$ cat config.mk
export PLATFORM = asap7
export DESIGN_NAME = alu_wb_stage_flat
export DESIGN_NICKNAME = d
export VERILOG_FILES = /design/src/rtl/cpu_pkg.sv /design/src/rtl/alu_wb_stage_if.sv /design/src/rtl/wb_fifo.sv /design/src/rtl/alu_wb_stage.sv /design/src/flat_wrapper.sv
export SDC_FILE = /design/constraint.sdc
export NUM_CORES = 1
export LEC_CHECK = 0
export BUFFER_PORTS_ARGS = -buffer_cell BUFx3_ASAP7_75t_R
export CAP_MARGIN = 20
export CORE_UTILIZATION = 60
export CORNER = TC
export CTS_BUF_LIST = BUFx4_ASAP7_75t_R
export CTS_CLUSTER_SIZE = 16
export DETAILED_ROUTE_END_ITERATION = 8
export PLACE_DENSITY = 0.95
export SYNTH_ARGS = -nofsm -noshare
export SYNTH_HDL_FRONTEND = slang
export SYNTH_SLANG_ARGS = --single-unit
$ cat constraint.sdc
# times in ps, capacitances in fF
create_clock -name clk -period 580 [get_ports clk]
set_input_delay 58 -clock clk [delete_from_list [all_inputs] [get_ports clk]]
set_output_delay 58 -clock clk [all_outputs]
set_load 10 [all_outputs]
$ cat src/rtl/cpu_pkg.sv
// Shared CPU definitions: ALU flag bit positions and the writeback buffer entry.
package cpu_pkg;

   localparam int FLAG_CARRY    = 0;
   localparam int FLAG_ZERO     = 1;
   localparam int FLAG_NEGATIVE = 2;
   localparam int FLAG_OVERFLOW = 3;

   typedef struct packed {
      logic [31:0] result;
      logic [4:0]  rd;
      logic        wr_en;
   } wb_entry_t;

   localparam int ENTRY_W = $bits(wb_entry_t);

endpackage

$ cat src/rtl/alu_wb_stage_if.sv
// ALU-to-writeback handshake bundle: input side (ALU result) and output side (regfile write).
interface alu_wb_stage_if;
   logic        in_valid;
   logic        in_ready;
   logic [31:0] in_result;
   logic [7:0]  in_flags;
   logic        in_flags_we;
   logic [4:0]  in_rd;
   logic        in_wr_en;
   logic        flush;
   logic        out_valid;
   logic        out_ready;
   logic [31:0] out_result;
   logic [4:0]  out_rd;
   logic        out_wr_en;

   modport master (
      output in_valid, in_result, in_flags, in_flags_we, in_rd, in_wr_en, flush, out_ready,
      input  in_ready, out_valid, out_result, out_rd, out_wr_en
   );

   modport slave (
      input  in_valid, in_result, in_flags, in_flags_we, in_rd, in_wr_en, flush, out_ready,
      output in_ready, out_valid, out_result, out_rd, out_wr_en
   );
endinterface

$ cat src/rtl/wb_fifo.sv
// Valid/ready FIFO of DEPTH entries with synchronous flush.
// With ALU_WB_FWD_EN defined, storage and pointers are exported for the bypass mux.
module wb_fifo #(
   parameter  int DEPTH = 2,
   parameter  int W     = 8,
   localparam int AW    = (DEPTH > 1) ? $clog2(DEPTH) : 1,
   localparam int CW    = AW + 1
) (
   input  logic                      clk,
   input  logic                      rst,
   input  logic                      flush,
   input  logic                      in_valid,
   output logic                      in_ready,
   input  logic [W-1:0]              in_data,
   output logic                      out_valid,
   input  logic                      out_ready,
   output logic [W-1:0]              out_data
`ifdef ALU_WB_FWD_EN
   ,
   output logic [DEPTH-1:0][W-1:0]   peek_mem,
   output logic [AW-1:0]             peek_rd_ptr,
   output logic [CW-1:0]             peek_count
`endif
);

   logic [DEPTH-1:0][W-1:0] mem_q, mem_d;
   logic [AW-1:0]           wr_ptr_q, wr_ptr_d, rd_ptr_q, rd_ptr_d;
   logic [CW-1:0]           count_q, count_d;
   logic                    push, pop;

   assign in_ready  = (count_q < CW'(DEPTH)) && !flush;
   assign out_valid = (count_q != '0);
   assign out_data  = mem_q[rd_ptr_q];
   assign push      = in_valid && in_ready;
   assign pop       = out_valid && out_ready;

   always_comb begin
      mem_d    = mem_q;
      wr_ptr_d = wr_ptr_q;
      rd_ptr_d = rd_ptr_q;
      count_d  = count_q;
      if (flush) begin
         // A pop in the flush cycle still happens on the bus; only state is cleared.
         wr_ptr_d = '0;
         rd_ptr_d = '0;
         count_d  = '0;
      end else begin
         if (push) begin
            mem_d[wr_ptr_q] = in_data;
            wr_ptr_d        = wr_ptr_q + AW'(1);
         end
         if (pop) rd_ptr_d = rd_ptr_q + AW'(1);
         count_d = count_q + CW'(push) - CW'(pop);
      end
   end

   always_ff @(posedge clk or posedge rst) begin
      if (rst) begin
         mem_q    <= '0;
         wr_ptr_q <= '0;
         rd_ptr_q <= '0;
         count_q  <= '0;
      end else begin
         mem_q    <= mem_d;
         wr_ptr_q <= wr_ptr_d;
         rd_ptr_q <= rd_ptr_d;
         count_q  <= count_d;
      end
   end

`ifdef ALU_WB_FWD_EN
   assign peek_mem    = mem_q;
   assign peek_rd_ptr = rd_ptr_q;
   assign peek_count  = count_q;
`endif

endmodule

$ cat src/rtl/alu_wb_stage.sv
// ALU writeback stage: result buffer, architectural flags register and retire counter.
// Define ALU_WB_FWD_EN to add the fwd_* operand bypass from the youngest writing entry.
module alu_wb_stage
   import cpu_pkg::*;
#(
   parameter int         DEPTH     = 2,
   parameter logic [7:0] FLAGS_RST = 8'h00
) (
   input  logic              clk,
   input  logic              rst,
   alu_wb_stage_if.slave     bus,
   output logic [7:0]        flags_q,
   output logic [31:0]       retire_cnt
`ifdef ALU_WB_FWD_EN
   ,
   output logic              fwd_valid,
   output logic [4:0]        fwd_rd,
   output logic [31:0]       fwd_data
`endif
);

   localparam int AW = (DEPTH > 1) ? $clog2(DEPTH) : 1;
   localparam int CW = AW + 1;

   wb_entry_t   in_ent, out_ent;
   logic        accept, retire;
   logic [7:0]  flags_d;
   logic [31:0] retire_cnt_q, retire_cnt_d;

   assign in_ent = '{result: bus.in_result, rd: bus.in_rd, wr_en: bus.in_wr_en};

`ifdef ALU_WB_FWD_EN
   logic [DEPTH-1:0][ENTRY_W-1:0] fifo_mem;
   logic [AW-1:0]                 fifo_rd_ptr;
   logic [CW-1:0]                 fifo_count;
`endif

   wb_fifo #(.DEPTH(DEPTH), .W(ENTRY_W)) u_fifo (
      .clk        (clk),
      .rst        (rst),
      .flush      (bus.flush),
      .in_valid   (bus.in_valid),
      .in_ready   (bus.in_ready),
      .in_data    (in_ent),
      .out_valid  (bus.out_valid),
      .out_ready  (bus.out_ready),
      .out_data   (out_ent)
`ifdef ALU_WB_FWD_EN
      ,
      .peek_mem   (fifo_mem),
      .peek_rd_ptr(fifo_rd_ptr),
      .peek_count (fifo_count)
`endif
   );

   assign bus.out_result = out_ent.result;
   assign bus.out_rd     = out_ent.rd;
   assign bus.out_wr_en  = out_ent.wr_en;

   // in_ready already folds in flush, so a flushed entry never commits its flags.
   assign accept = bus.in_valid && bus.in_ready;
   assign retire = bus.out_valid && bus.out_ready;

   always_comb begin
      flags_d      = flags_q;
      retire_cnt_d = retire_cnt_q + 32'(retire);
      if (accept && bus.in_flags_we) flags_d = bus.in_flags;
   end

   always_ff @(posedge clk or posedge rst) begin
      if (rst) begin
         flags_q      <= FLAGS_RST;
         retire_cnt_q <= '0;
      end else begin
         flags_q      <= flags_d;
         retire_cnt_q <= retire_cnt_d;
      end
   end

   assign retire_cnt = retire_cnt_q;

`ifdef ALU_WB_FWD_EN
   logic [AW-1:0] fwd_idx;
   wb_entry_t     fwd_ent;

   // Walk oldest to youngest so the last match is the youngest writer.
   always_comb begin
      fwd_valid = 1'b0;
      fwd_rd    = '0;
      fwd_data  = '0;
      fwd_idx   = '0;
      fwd_ent   = '0;
      for (int i = 0; i < DEPTH; i++) begin
         fwd_idx = fifo_rd_ptr + AW'(i);
         fwd_ent = fifo_mem[fwd_idx];
         if ((CW'(i) < fifo_count) && fwd_ent.wr_en) begin
            fwd_valid = 1'b1;
            fwd_rd    = fwd_ent.rd;
            fwd_data  = fwd_ent.result;
         end
      end
   end
`endif

endmodule

$ cat src/flat_wrapper.sv
// flat-port wrapper written by rule: the top's interface ports become plain ports
module alu_wb_stage_flat import cpu_pkg::*;
#(
   parameter int         DEPTH     = 2,
   parameter logic [7:0] FLAGS_RST = 8'h00
)
  (clk, rst, flags_q, retire_cnt, bus_in_valid, bus_in_result, bus_in_flags, bus_in_flags_we, bus_in_rd, bus_in_wr_en, bus_flush, bus_out_ready, bus_in_ready, bus_out_valid, bus_out_result, bus_out_rd, bus_out_wr_en);
  alu_wb_stage_if bus_i ();
  input  logic clk;
  input  logic rst;
  output logic [7:0] flags_q;
  output logic [31:0] retire_cnt;
  input wire logic [$bits(bus_i.in_valid)-1:0] bus_in_valid;
  input wire logic [$bits(bus_i.in_result)-1:0] bus_in_result;
  input wire logic [$bits(bus_i.in_flags)-1:0] bus_in_flags;
  input wire logic [$bits(bus_i.in_flags_we)-1:0] bus_in_flags_we;
  input wire logic [$bits(bus_i.in_rd)-1:0] bus_in_rd;
  input wire logic [$bits(bus_i.in_wr_en)-1:0] bus_in_wr_en;
  input wire logic [$bits(bus_i.flush)-1:0] bus_flush;
  input wire logic [$bits(bus_i.out_ready)-1:0] bus_out_ready;
  output wire logic [$bits(bus_i.in_ready)-1:0] bus_in_ready;
  output wire logic [$bits(bus_i.out_valid)-1:0] bus_out_valid;
  output wire logic [$bits(bus_i.out_result)-1:0] bus_out_result;
  output wire logic [$bits(bus_i.out_rd)-1:0] bus_out_rd;
  output wire logic [$bits(bus_i.out_wr_en)-1:0] bus_out_wr_en;
  assign bus_i.in_valid = bus_in_valid;
  assign bus_i.in_result = bus_in_result;
  assign bus_i.in_flags = bus_in_flags;
  assign bus_i.in_flags_we = bus_in_flags_we;
  assign bus_i.in_rd = bus_in_rd;
  assign bus_i.in_wr_en = bus_in_wr_en;
  assign bus_i.flush = bus_flush;
  assign bus_i.out_ready = bus_out_ready;
  assign bus_in_ready = bus_i.in_ready;
  assign bus_out_valid = bus_i.out_valid;
  assign bus_out_result = bus_i.out_result;
  assign bus_out_rd = bus_i.out_rd;
  assign bus_out_wr_en = bus_i.out_wr_en;
  alu_wb_stage #(.DEPTH(DEPTH), .FLAGS_RST(FLAGS_RST)) u_core (.clk(clk), .rst(rst), .bus(bus_i), .flags_q(flags_q), .retire_cnt(retire_cnt));
endmodule
==> results.py, run 1 <==
metrics = {
    "timing": {
        "skew_ps": 6.54,
        "tns_ps": 0,
        "timing.final.crit_share": 0.675,
        "drv_slew": 0,
        "hold_viol": 0,
        "worst_pin_slew_ps": 222,
        "fmaxAchievable_ghz": 2.56,
        "grt_setup_unrepaired": "false",
        "min_period_ps": 391,
        "slew_headroom": 0.307,
        "setup_viol": 0,
    },
    "clocking": {
        "insertion_delay_ps": 75,
        "tritoncts": "done",
        "cts_setup_buffers": 0,
        "numCtsBuffers": 17,
        "path_clk_slew_ps": 21,
        "clock-root-buffer": "BUFx4",
        "clockBufferDepth": 2,
        "htreeDepth": 4,
        "clock_sinks": 120,
    },
    "worst_setup_path": {
        "worstPathRequired_ps": 634,
        "critPathMaxFanout": 49,
        "reg2reg_to": "u_core.u_fifo.mem_q[45]",
        "worstPathArrival_ps": 445,
        "critPathKind": "flip-flop to flip-flop",
        "r2r_cells": 5,
        "reg2reg_from": "u_core.u_fifo.count_q[1]",
        "crit_path_end": "u_core.u_fifo.mem_q[45]",
        "crit_path_end_kind": "flip-flop",
        "reg2reg_slack_ps": 189,
        "cp-startpoint": "u_core.u_fifo.count_q[1]",
        "startpoint_type": "flip-flop",
    },
    "yosys": {
        "syn_inst": 577,
        "synth_cell_types": 22,
        "synth_area_leaders": "DFFASRHQNx1 (53%), OA21x2 (14%), NAND2x1 (8.2%)",
        "yosysMostFrequentCell": "OA21x2",
        "ys_warn_count": 1,
        "async_flop_share": 1.00,
        "ys_seq_area_frac": 0.528,
        "netlist_top_cells_count": "OA21x2 (122), DFFASRHQNx1 (120), INVx1 (85)",
        "postSynthAreaPerCell_um2": 0.149,
        "yosys.area.top_type_share": 0.528,
        "synthFlopType": "DFFASRHQNx1",
        "synth_area_um2": 86.1,
        "ys_seq_elements": 120,
        "synth_top_area_cell": "DFFASRHQNx1",
    },
    "global_routing": {
        "grt_first_pass_wirelength_um": 2800,
        "grt_pass1_vias": 5966,
        "grtUsageTotal": 0.112,
        "grt_remaining_overflow": 0,
        "grt_max_degree": 69,
    },
    "place": {
        "dpl-instance-area_um2": 104,
        "numPortBuffers": 131,
        "gp_congestion": 0.577,
        "hpwlAfterDp_um": 1240,
        "placedCellCount": 891,
    },
    "route": {
        "m3WireLength_um": 909,
        "first_pass_iters": 4,
        "drt-vias-per-instance": 6.67,
        "dr_total_vias": 6311,
        "final_antenna_net_count": 0,
        "wirelength_m2_um": 557,
        "post-route-drc-count": 0,
        "totalWireLength_um": 1770,
        "routedWlPerCell_um": 1.87,
        "routed-wl-m4_um": 228,
        "drt_iter0_drc": 211,
    },
    "flow_run": {
        "max_cap_viol_count": 0,
    },
    "power": {
        "cellPowerDensity_mw_per_mm2": 8190,
        "leakagePower_uw": 0.0720,
        "vdd_drop_max_uv": 2300,
    },
    "floorplanning": {
        "rows": 44,
        "die_h_um": 14.0,
        "die_w_um": 14.0,
        "initial_core_util": 0.607,
        "io_pins": 132,
        "coreArea_um2": 142,
        "die_area_um2": 195,
    },
    "layout": {
        "n_antenna_cell": 0,
        "layout.nets": 897,
        "fillerInstances": 603,
        "fin_cells": 946,
        "finish.utilization": 0.763,
        "syn_to_final_growth_pct": 25.6,
        "fin_area_um2": 108,
        "layout-drive-gt1-share": 0.416,
    },
    "run_status": {
        "outcome": "finished clean",
    },
    "worst_hold_path": {
        "hold_class": "primary input to flip-flop",
    },
}
-- flip-flops by register name (all words and copies together) (netlist names) --
name                    flops
u_core.u_fifo.wr_ptr_q      1
u_core.u_fifo.mem_q        76
u_core.u_fifo.rd_ptr_q      1
u_core.u_fifo.count_q       2
u_core.retire_cnt          32
u_core.flags_q              8
-- kinds of logic (layout without fill, tap and decap cells) --
family                 count (synthesis)  count (layout)  synth area share
AND/OR/NAND/NOR                      133             133             0.141
flip-flops                           120             120             0.528
buffers and inverters                117             279            0.0704
AO/OA/AOI/OAI                        173             173             0.198
XOR/XNOR                              33              33            0.0616
other                                  1             120          0.000508
-- per-stage QoR --
stage	hold WS, ps	power (uW)	setup slack (ps)
4_1_cts	3.14	884	217
6_report	6.20	886	189
3_3_place_gp	71.2	731	220
2_1_floorplan	52.6	658	200
3_5_place_dp	71.3	739	209
5_1_grt	0.0626	912	186
-- cell type report --
type	instances	area, um^2	area share
clock buffer	18	1.84	0.0170
sequential	120	45.5	0.420
tie	120	5.25	0.0485
multi-input combinational	339	34.5	0.319
tap	88	2.57	0.0237
inverter	85	3.75	0.0346
clock inverter	14	0.831	0.00768
timing repair buffer	162	14.0	0.129
-- placed cells by master (no fill, tap or decap), drive strengths merged --
master       n
OR3         19
OAI21        1
NAND2       81
OA211        2
NOR2         2
AND2         4
OA21       122
XNOR2       31
INV         99
AND3         1
OR2          2
OR5          9
AO21        47
BUF        180
OR4         15
TIEHI      120
AOI21        1
DFFASRHQN  120
XOR2         2
-- critical path, stage by stage (launching register included) --
cell         delay (ps)
DFFASRHQNx1          79
AND3x1               30
BUFx3                49
NAND2x1              82
BUFx3                59
OA21x2               35
-- how the worst min path moves through the flow --
stage                     slack (ps)  cells after the start               startpoint                       end
final                              6                      2        bus_in_result[28]   u_core.u_fifo.mem_q[72]
after global routing            0.06                      2          bus_in_flags[2]         u_core.flags_q[2]
after CTS                          3                      2          bus_in_flags[1]         u_core.flags_q[1]
after detailed placement          71                      2  u_core.u_fifo.mem_q[37]   u_core.u_fifo.mem_q[37]
after global placement            71                      2  u_core.u_fifo.mem_q[12]   u_core.u_fifo.mem_q[12]
after floorplan                   53                      1                bus_flush  u_core.u_fifo.count_q[1]
-- report_power, final --
| group | internal, uW | total, uW | switching, uW |
|---|---|---|---|
| clock network | 61.1 | 149 | 87.9 |
| registers | 298 | 337 | 38.8 |
| logic | 165 | 401 | 236 |
-- per-layer routing --
| layer | up-vias | global-route usage | part of all wire |
|---|---|---|---|
| M4 | 93 | 0.0466 | 0.13 |
| M6 | 0 | 0 | 0 |
| M1 | 2290 | - | - |
| M2 | 3404 | 0.230 | 0.31 |
| M5 | 0 | 0.0388 | 0.041 |
| M3 | 524 | 0.232 | 0.51 |
| M7 | - | 0 | 0 |
-- what timing repair did --
item,CTS,global route
endpoints found under the setup margin,0,0
hold buffers,1,22
resized for setup,0,0
hold endpoints to repair,2,31
(Power assumes the default switching activity.)
==> inputs of run 2 (changes only) <==
--- a/config.mk
+++ b/config.mk
@@ -7,12 +7,12 @@
 export LEC_CHECK = 0
 export BUFFER_PORTS_ARGS = -buffer_cell BUFx3_ASAP7_75t_R
 export CAP_MARGIN = 20
-export CORE_UTILIZATION = 60
+export CORE_UTILIZATION = 58
 export CORNER = TC
 export CTS_BUF_LIST = BUFx4_ASAP7_75t_R
 export CTS_CLUSTER_SIZE = 16
 export DETAILED_ROUTE_END_ITERATION = 8
-export PLACE_DENSITY = 0.95
+export PLACE_DENSITY = 0.93
 export SYNTH_ARGS = -nofsm -noshare
 export SYNTH_HDL_FRONTEND = slang
 export SYNTH_SLANG_ARGS = --single-unit
==> constraint.sdc (replaced) <==
# times in ps, capacitances in fF
create_clock -name clk -period 390 [get_ports clk]
set_input_delay 39 -clock clk [delete_from_list [all_inputs] [get_ports clk]]
set_output_delay 39 -clock clk [all_outputs]
set_load 10 [all_outputs]
==> run 2 against run 1 <==
Count of clock-buffer cells in the layout increased by 2. Sequential share of layout area is 2.0 points lower. Final cell count increased by 7.5%. Critical path depth shrank 1. Highest routed layer unchanged.
==> results.py, run 2 (synthesis gave the netlist of run 1 again) <==
metrics = {
    "clocking": {
        "numCtsBuffers": 17,
        "clockBufferDepth": 2,
        "ctsHoldBuffers": 50,
        "path_clk_slew_ps": 22,
        "cts_resized": 0,
        "cts_setup_buffers": 0,
        "htreeDepth": 4,
        "tritoncts": "done",
        "clock_sinks": 120,
        "insertion_delay_ps": 74,
        "clock-root-buffer": "BUFx4",
    },
    "power": {
        "pwr-share-seq": 0.374,
        "p_comb_frac": 0.455,
        "cellPowerDensity_mw_per_mm2": 11800,
        "swShare": 0.406,
        "clockPowerShare": 0.171,
        "leakagePower_uw": 0.0776,
        "p_sw_uw": 545,
        "intPower_uw": 798,
        "vdd_drop_max_uv": 3280,
    },
    "layout": {
        "final_cell_mix": "BUFx3 (137), OA21x2 (122), DFFASRHQNx1 (120), TIEHIx1 (120), BUFx2 (92)",
        "layout_commonest_cell": "BUFx3",
        "layout.nets": 968,
        "largest_reg_flops": 76,
        "top_register": "u_core.u_fifo.mem_q",
        "layout-drive-gt1-share": 0.461,
        "fin_cells": 1017,
        "n_antenna_cell": 0,
        "multi_input_area_um2": 34.5,
        "fillerInstances": 566,
        "register_area_um2": 45.5,
        "syn_to_final_growth_pct": 32.0,
        "finish.utilization": 0.787,
        "fin_area_um2": 114,
    },
    "worst_setup_path": {
        "crit_path_max_incr_delay_ps": 98,
        "worst_path_max_delay_cell": "DFFASRHQNx1",
        "critPathKind": "flip-flop to output pin",
        "worstPathArrival_ps": 325,
        "startpoint_type": "flip-flop",
        "critPathMaxFanout": 42,
        "worstPathRequired_ps": 351,
        "crit_path_end_kind": "output pin",
        "worstPathCellList": "BUFx6f, NAND2x1, OA21x2, BUFx3",
    },
    "flow_run": {
        "max_cap_viol_count": 0,
    },
    "place": {
        "placedCellCount": 893,
        "gp_congestion": 0.582,
        "numPortBuffers": 131,
        "hpwlAfterDp_um": 1280,
        "dpl-instance-area_um2": 104,
    },
    "route": {
        "final_antenna_net_count": 0,
        "wirelength_m2_um": 578,
        "m3WireLength_um": 1020,
        "post-route-drc-count": 0,
        "dr_total_vias": 6763,
        "drt_iter0_drc": 167,
        "routedWlPerCell_um": 1.90,
        "totalWireLength_um": 1940,
        "drt-vias-per-instance": 6.65,
        "routed-wl-m4_um": 282,
        "first_pass_iters": 4,
    },
    "timing": {
        "skew_ps": 5.41,
        "grt_setup_unrepaired": "false",
        "timing.final.crit_share": 0.933,
        "hold_slack_ps": 2.52,
        "slew_headroom": 0.536,
        "worst_pin_slew_ps": 148,
        "hold_viol": 0,
        "min_period_ps": 364,
        "tns_ps": 0,
        "drv_slew": 0,
        "fmaxAchievable_ghz": 2.75,
        "setup_viol": 0,
    },
    "global_routing": {
        "grt_max_degree": 52,
        "grt_pass1_vias": 6317,
        "grt_remaining_overflow": 0,
        "grt_first_pass_wirelength_um": 3010,
        "grtUsageTotal": 0.117,
    },
    "run_status": {
        "outcome": "finished clean",
    },
    "worst_hold_path": {
        "hold_class": "primary input to async pin",
    },
    "floorplanning": {
        "io_pins": 132,
        "die_w_um": 14.2,
        "coreArea_um2": 144,
        "die_h_um": 14.2,
        "initial_core_util": 0.597,
        "die_area_um2": 201,
        "rows": 44,
    },
}
[run 2: critical path: cells and delay by family (launching register included)]
kind	cells	cell delay, ps
DFF	1	98
AOI/OAI and AO/OA	1	25
and+or+nand+nor	1	29
buffers and inverters	2	79
[run 2: metal layers]
metal,vias to the layer above,track usage,share of wire
M7,-,0,0
M6,0,0,0
M5,0,0.0297,0.030
M4,81,0.0461,0.15
M3,634,0.245,0.53
M2,3616,0.252,0.30
M1,2432,-,-
[run 2: layout make-up]
class / count / area share
Multi-Input combinational cell: 339 / 0.304
Clock buffer: 20 / 0.0180
Clock inverter: 12 / 0.00667
Sequential cell: 120 / 0.400
Timing Repair Buffer: 233 / 0.170
Tap cell: 88 / 0.0226
Tie cell: 120 / 0.0462
Inverter: 85 / 0.0330
[run 2: worst paths after layout]
| check | start | endpoint | slack [ps] | cells after the start |
|---|---|---|---|---|
| max in group asynchronous | rst | u_core.u_fifo.mem_q[63] | 268 | 4 |
| min in group clk | bus_in_result[30] | u_core.u_fifo.mem_q[74] | 4 | 3 |
| min reg2reg | u_core.u_fifo.mem_q[33] | u_core.u_fifo.mem_q[33] | 72 | 2 |
| max | u_core.u_fifo.rd_ptr_q | bus_out_rd[2] | 26 | 4 |
| max reg2reg | u_core.u_fifo.count_q[0] | u_core.retire_cnt[21] | 38 | 5 |
| min | rst | u_core.retire_cnt[20] | 3 | 3 |
[run 2: power by group through the flow]
stage | clock network [uW] | registers, uW | logic, uW
6_report | 230 | 502 | 611
5_1_grt | 243 | 506 | 631
4_1_cts | 232 | 500 | 602
3_5_place_dp | 0 | 508 | 591
3_3_place_gp | 0 | 504 | 584
2_1_floorplan | 0 | 501 | 477
[run 2: through the flow]
step / setup slack [ps] / total power, uW
final: 26.2 / 1340
after global routing: 18.1 / 1380
after CTS: 39.3 / 1330
after detailed placement: 40.9 / 1100
after global placement: 50.9 / 1090
after floorplan: 29.1 / 978
==> inputs of run 3 (changes only) <==
--- a/config.mk
+++ b/config.mk
@@ -13,6 +13,7 @@
 export CTS_CLUSTER_SIZE = 16
 export DETAILED_ROUTE_END_ITERATION = 8
 export PLACE_DENSITY = 0.93
+export RECOVER_POWER = 100
 export SYNTH_ARGS = -nofsm -noshare
 export SYNTH_HDL_FRONTEND = slang
 export SYNTH_SLANG_ARGS = --single-unit
==> run 3 against run 2 <==
The run now ends with max-slew violations unresolved. Routed wire length shrank 0.10%. Flip-flop and latch count is the same. First-iteration DRC count grew 20%. Critical endpoint unchanged. Register-to-register slack is essentially flat. Final cell count is the same. Critical path type unchanged.
==> results.py, run 3 (synthesis gave the netlist of run 1 again) <==
metrics = {
    "flow_run": {
        "max_cap_viol_count": 0,
    },
    "power": {
        "vdd_drop_max_uv": 3240,
        "cellPowerDensity_mw_per_mm2": 11800,
        "totalPowerFinal_uw": 1320,
        "leakagePower_uw": 0.0740,
    },
    "route": {
        "drt-vias-per-instance": 6.63,
        "dr_total_vias": 6740,
        "first_pass_iters": 4,
        "wirelength_m2_um": 586,
        "routed-wl-m4_um": 279,
        "post-route-drc-count": 0,
        "drt_iter0_drc": 200,
        "m3WireLength_um": 1020,
        "routedWlPerCell_um": 1.90,
        "totalWireLength_um": 1940,
        "final_antenna_net_count": 0,
    },
    "worst_setup_path": {
        "worst_path_max_delay_cell": "DFFASRHQNx1",
        "cp.depth": 4,
        "critPathKind": "flip-flop to output pin",
        "crit_path_end_kind": "output pin",
        "cp.buffers_inverters": 2,
        "crit_path_max_incr_delay_ps": 99,
        "critPathTopFamily": "flip-flops",
        "worstPathRequired_ps": 351,
        "startpoint_type": "flip-flop",
        "worstPathCellList": "BUFx6f, NAND2x1, OA21x2, BUFx2",
        "reg2reg_slack_ps": 37,
        "r2r_cells": 5,
        "critPathMaxFanout": 42,
        "worstPathArrival_ps": 333,
    },
    "timing": {
        "drv_slew": 44,
        "hold_viol": 0,
        "setup_viol": 0,
        "slew_headroom": -0.192,
        "worst_pin_slew_ps": 381,
        "skew_ps": 5.29,
        "min_period_ps": 372,
        "tns_ps": 0,
        "timing.final.crit_share": 0.955,
        "grt_setup_unrepaired": "false",
        "fmaxAchievable_ghz": 2.69,
    },
    "clocking": {
        "path_clk_slew_ps": 20,
        "clock-root-buffer": "BUFx4",
        "htreeDepth": 4,
        "clockBufferDepth": 2,
        "ctsHoldBuffers": 50,
        "tritoncts": "done",
        "cts_setup_buffers": 0,
        "cts_resized": 0,
        "clock_sinks": 120,
        "numCtsBuffers": 17,
        "insertion_delay_ps": 74,
    },
    "run_status": {
        "outcome": "finished with violations",
        "violations": "max-slew violations",
    },
    "layout": {
        "register_area_um2": 45.5,
        "layout-drive-gt1-share": 0.460,
        "syn_to_final_growth_pct": 30.3,
        "layout.nets": 968,
        "fillerInstances": 630,
        "largest_reg_flops": 76,
        "final_cell_mix": "BUFx2 (178), OA21x2 (122), DFFASRHQNx1 (120), TIEHIx1 (120), INVx1 (85)",
        "layout_commonest_cell": "BUFx2",
        "finish.utilization": 0.777,
        "n_antenna_cell": 0,
        "top_register": "u_core.u_fifo.mem_q",
        "multi_input_area_um2": 34.5,
    },
    "floorplanning": {
        "rows": 44,
        "io_pins": 132,
        "die_h_um": 14.2,
        "die_area_um2": 201,
        "die_w_um": 14.2,
        "initial_core_util": 0.597,
        "coreArea_um2": 144,
    },
    "worst_hold_path": {
        "hold_class": "primary input to flip-flop",
        "hold_path_depth": 3,
    },
    "global_routing": {
        "grt_max_degree": 52,
        "grt_first_pass_wirelength_um": 3010,
        "grtUsageTotal": 0.117,
        "grt_pass1_vias": 6317,
        "grt_remaining_overflow": 0,
    },
    "place": {
        "gp_congestion": 0.582,
        "hpwlAfterDp_um": 1280,
        "numPortBuffers": 131,
    },
}
==> run 3: changes by cell type in the layout (fill, tap and decap cells not counted) <==
| cell | previous run | this run |
|---|---|---|
| INVx1 | 84 | 85 |
| AND2x4 | 1 | 0 |
| BUFx3 | 137 | 53 |
| AND2x2 | 3 | 4 |
| BUFx2 | 92 | 178 |
| BUFx6f | 4 | 2 |
| INVx3 | 5 | 4 |
==> run 3: layout make-up <==
cell class	instances	share of cell area
sequential	120	0.406
multi-input combinational	339	0.307
tap	88	0.0229
clock inverter	12	0.00676
timing repair buffer	233	0.160
inverter	85	0.0331
tie	120	0.0468
clock buffer	20	0.0182
==> run 3: worst register-to-register path, stage delays in order, from the launching register on <==
cell and delay, ps:
DFFASRHQNx1 80, AND2x2 38, OR5x1 75, OR5x1 70, OR5x1 57, XNOR2x1 14
==> run 3: through the flow <==
| stage | instance area (um^2) | std cells | setup WS (ps) | hold WS (ps) |
|---|---|---|---|---|
| 2_1_floorplan | 91.3 | 696 | 29.1 | 33.6 |
| 3_3_place_gp | 104 | 893 | 50.9 | 55.9 |
| 3_5_place_dp | 104 | 893 | 40.9 | 56.7 |
| 4_1_cts | 111 | 975 | 39.3 | 1.07 |
| 5_1_grt | 112 | 1017 | 11.0 | 0.0883 |
| 6_report | 112 | 1017 | 17.6 | 4.87 |
==> run 3: path summary, 6_finish.rpt <==
| check | endpoint | start |
|---|---|---|
| setup / recovery | bus_out_rd[2] | u_core.u_fifo.rd_ptr_q |
| max in group asynchronous | u_core.u_fifo.mem_q[39] | rst |
| hold reg to reg | u_core.u_fifo.mem_q[33] | u_core.u_fifo.mem_q[33] |
| setup reg to reg | u_core.retire_cnt[21] | u_core.u_fifo.count_q[0] |
| min in group asynchronous | u_core.retire_cnt[18] | rst |
| hold / removal | u_core.u_fifo.mem_q[65] | bus_in_result[21] |
==> run 3: where the power goes <==
group | internal (uW) | total [uW] | switching [uW] | leakage (uW)
Combinational | 235 | 589 | 354 | 0.0487
Clock | 99.6 | 230 | 131 | 0.00310
Sequential | 443 | 502 | 58.6 | 0.0222
==> run 3: per-layer routing <==
metal	vias to the layer above	part of all wire	global-route usage
M4	80	0.14	0.0461
M6	0	0	0
M2	3617	0.30	0.252
M7	-	0	0
M5	0	0.027	0.0297
M1	2432	-	-
M3	611	0.53	0.245
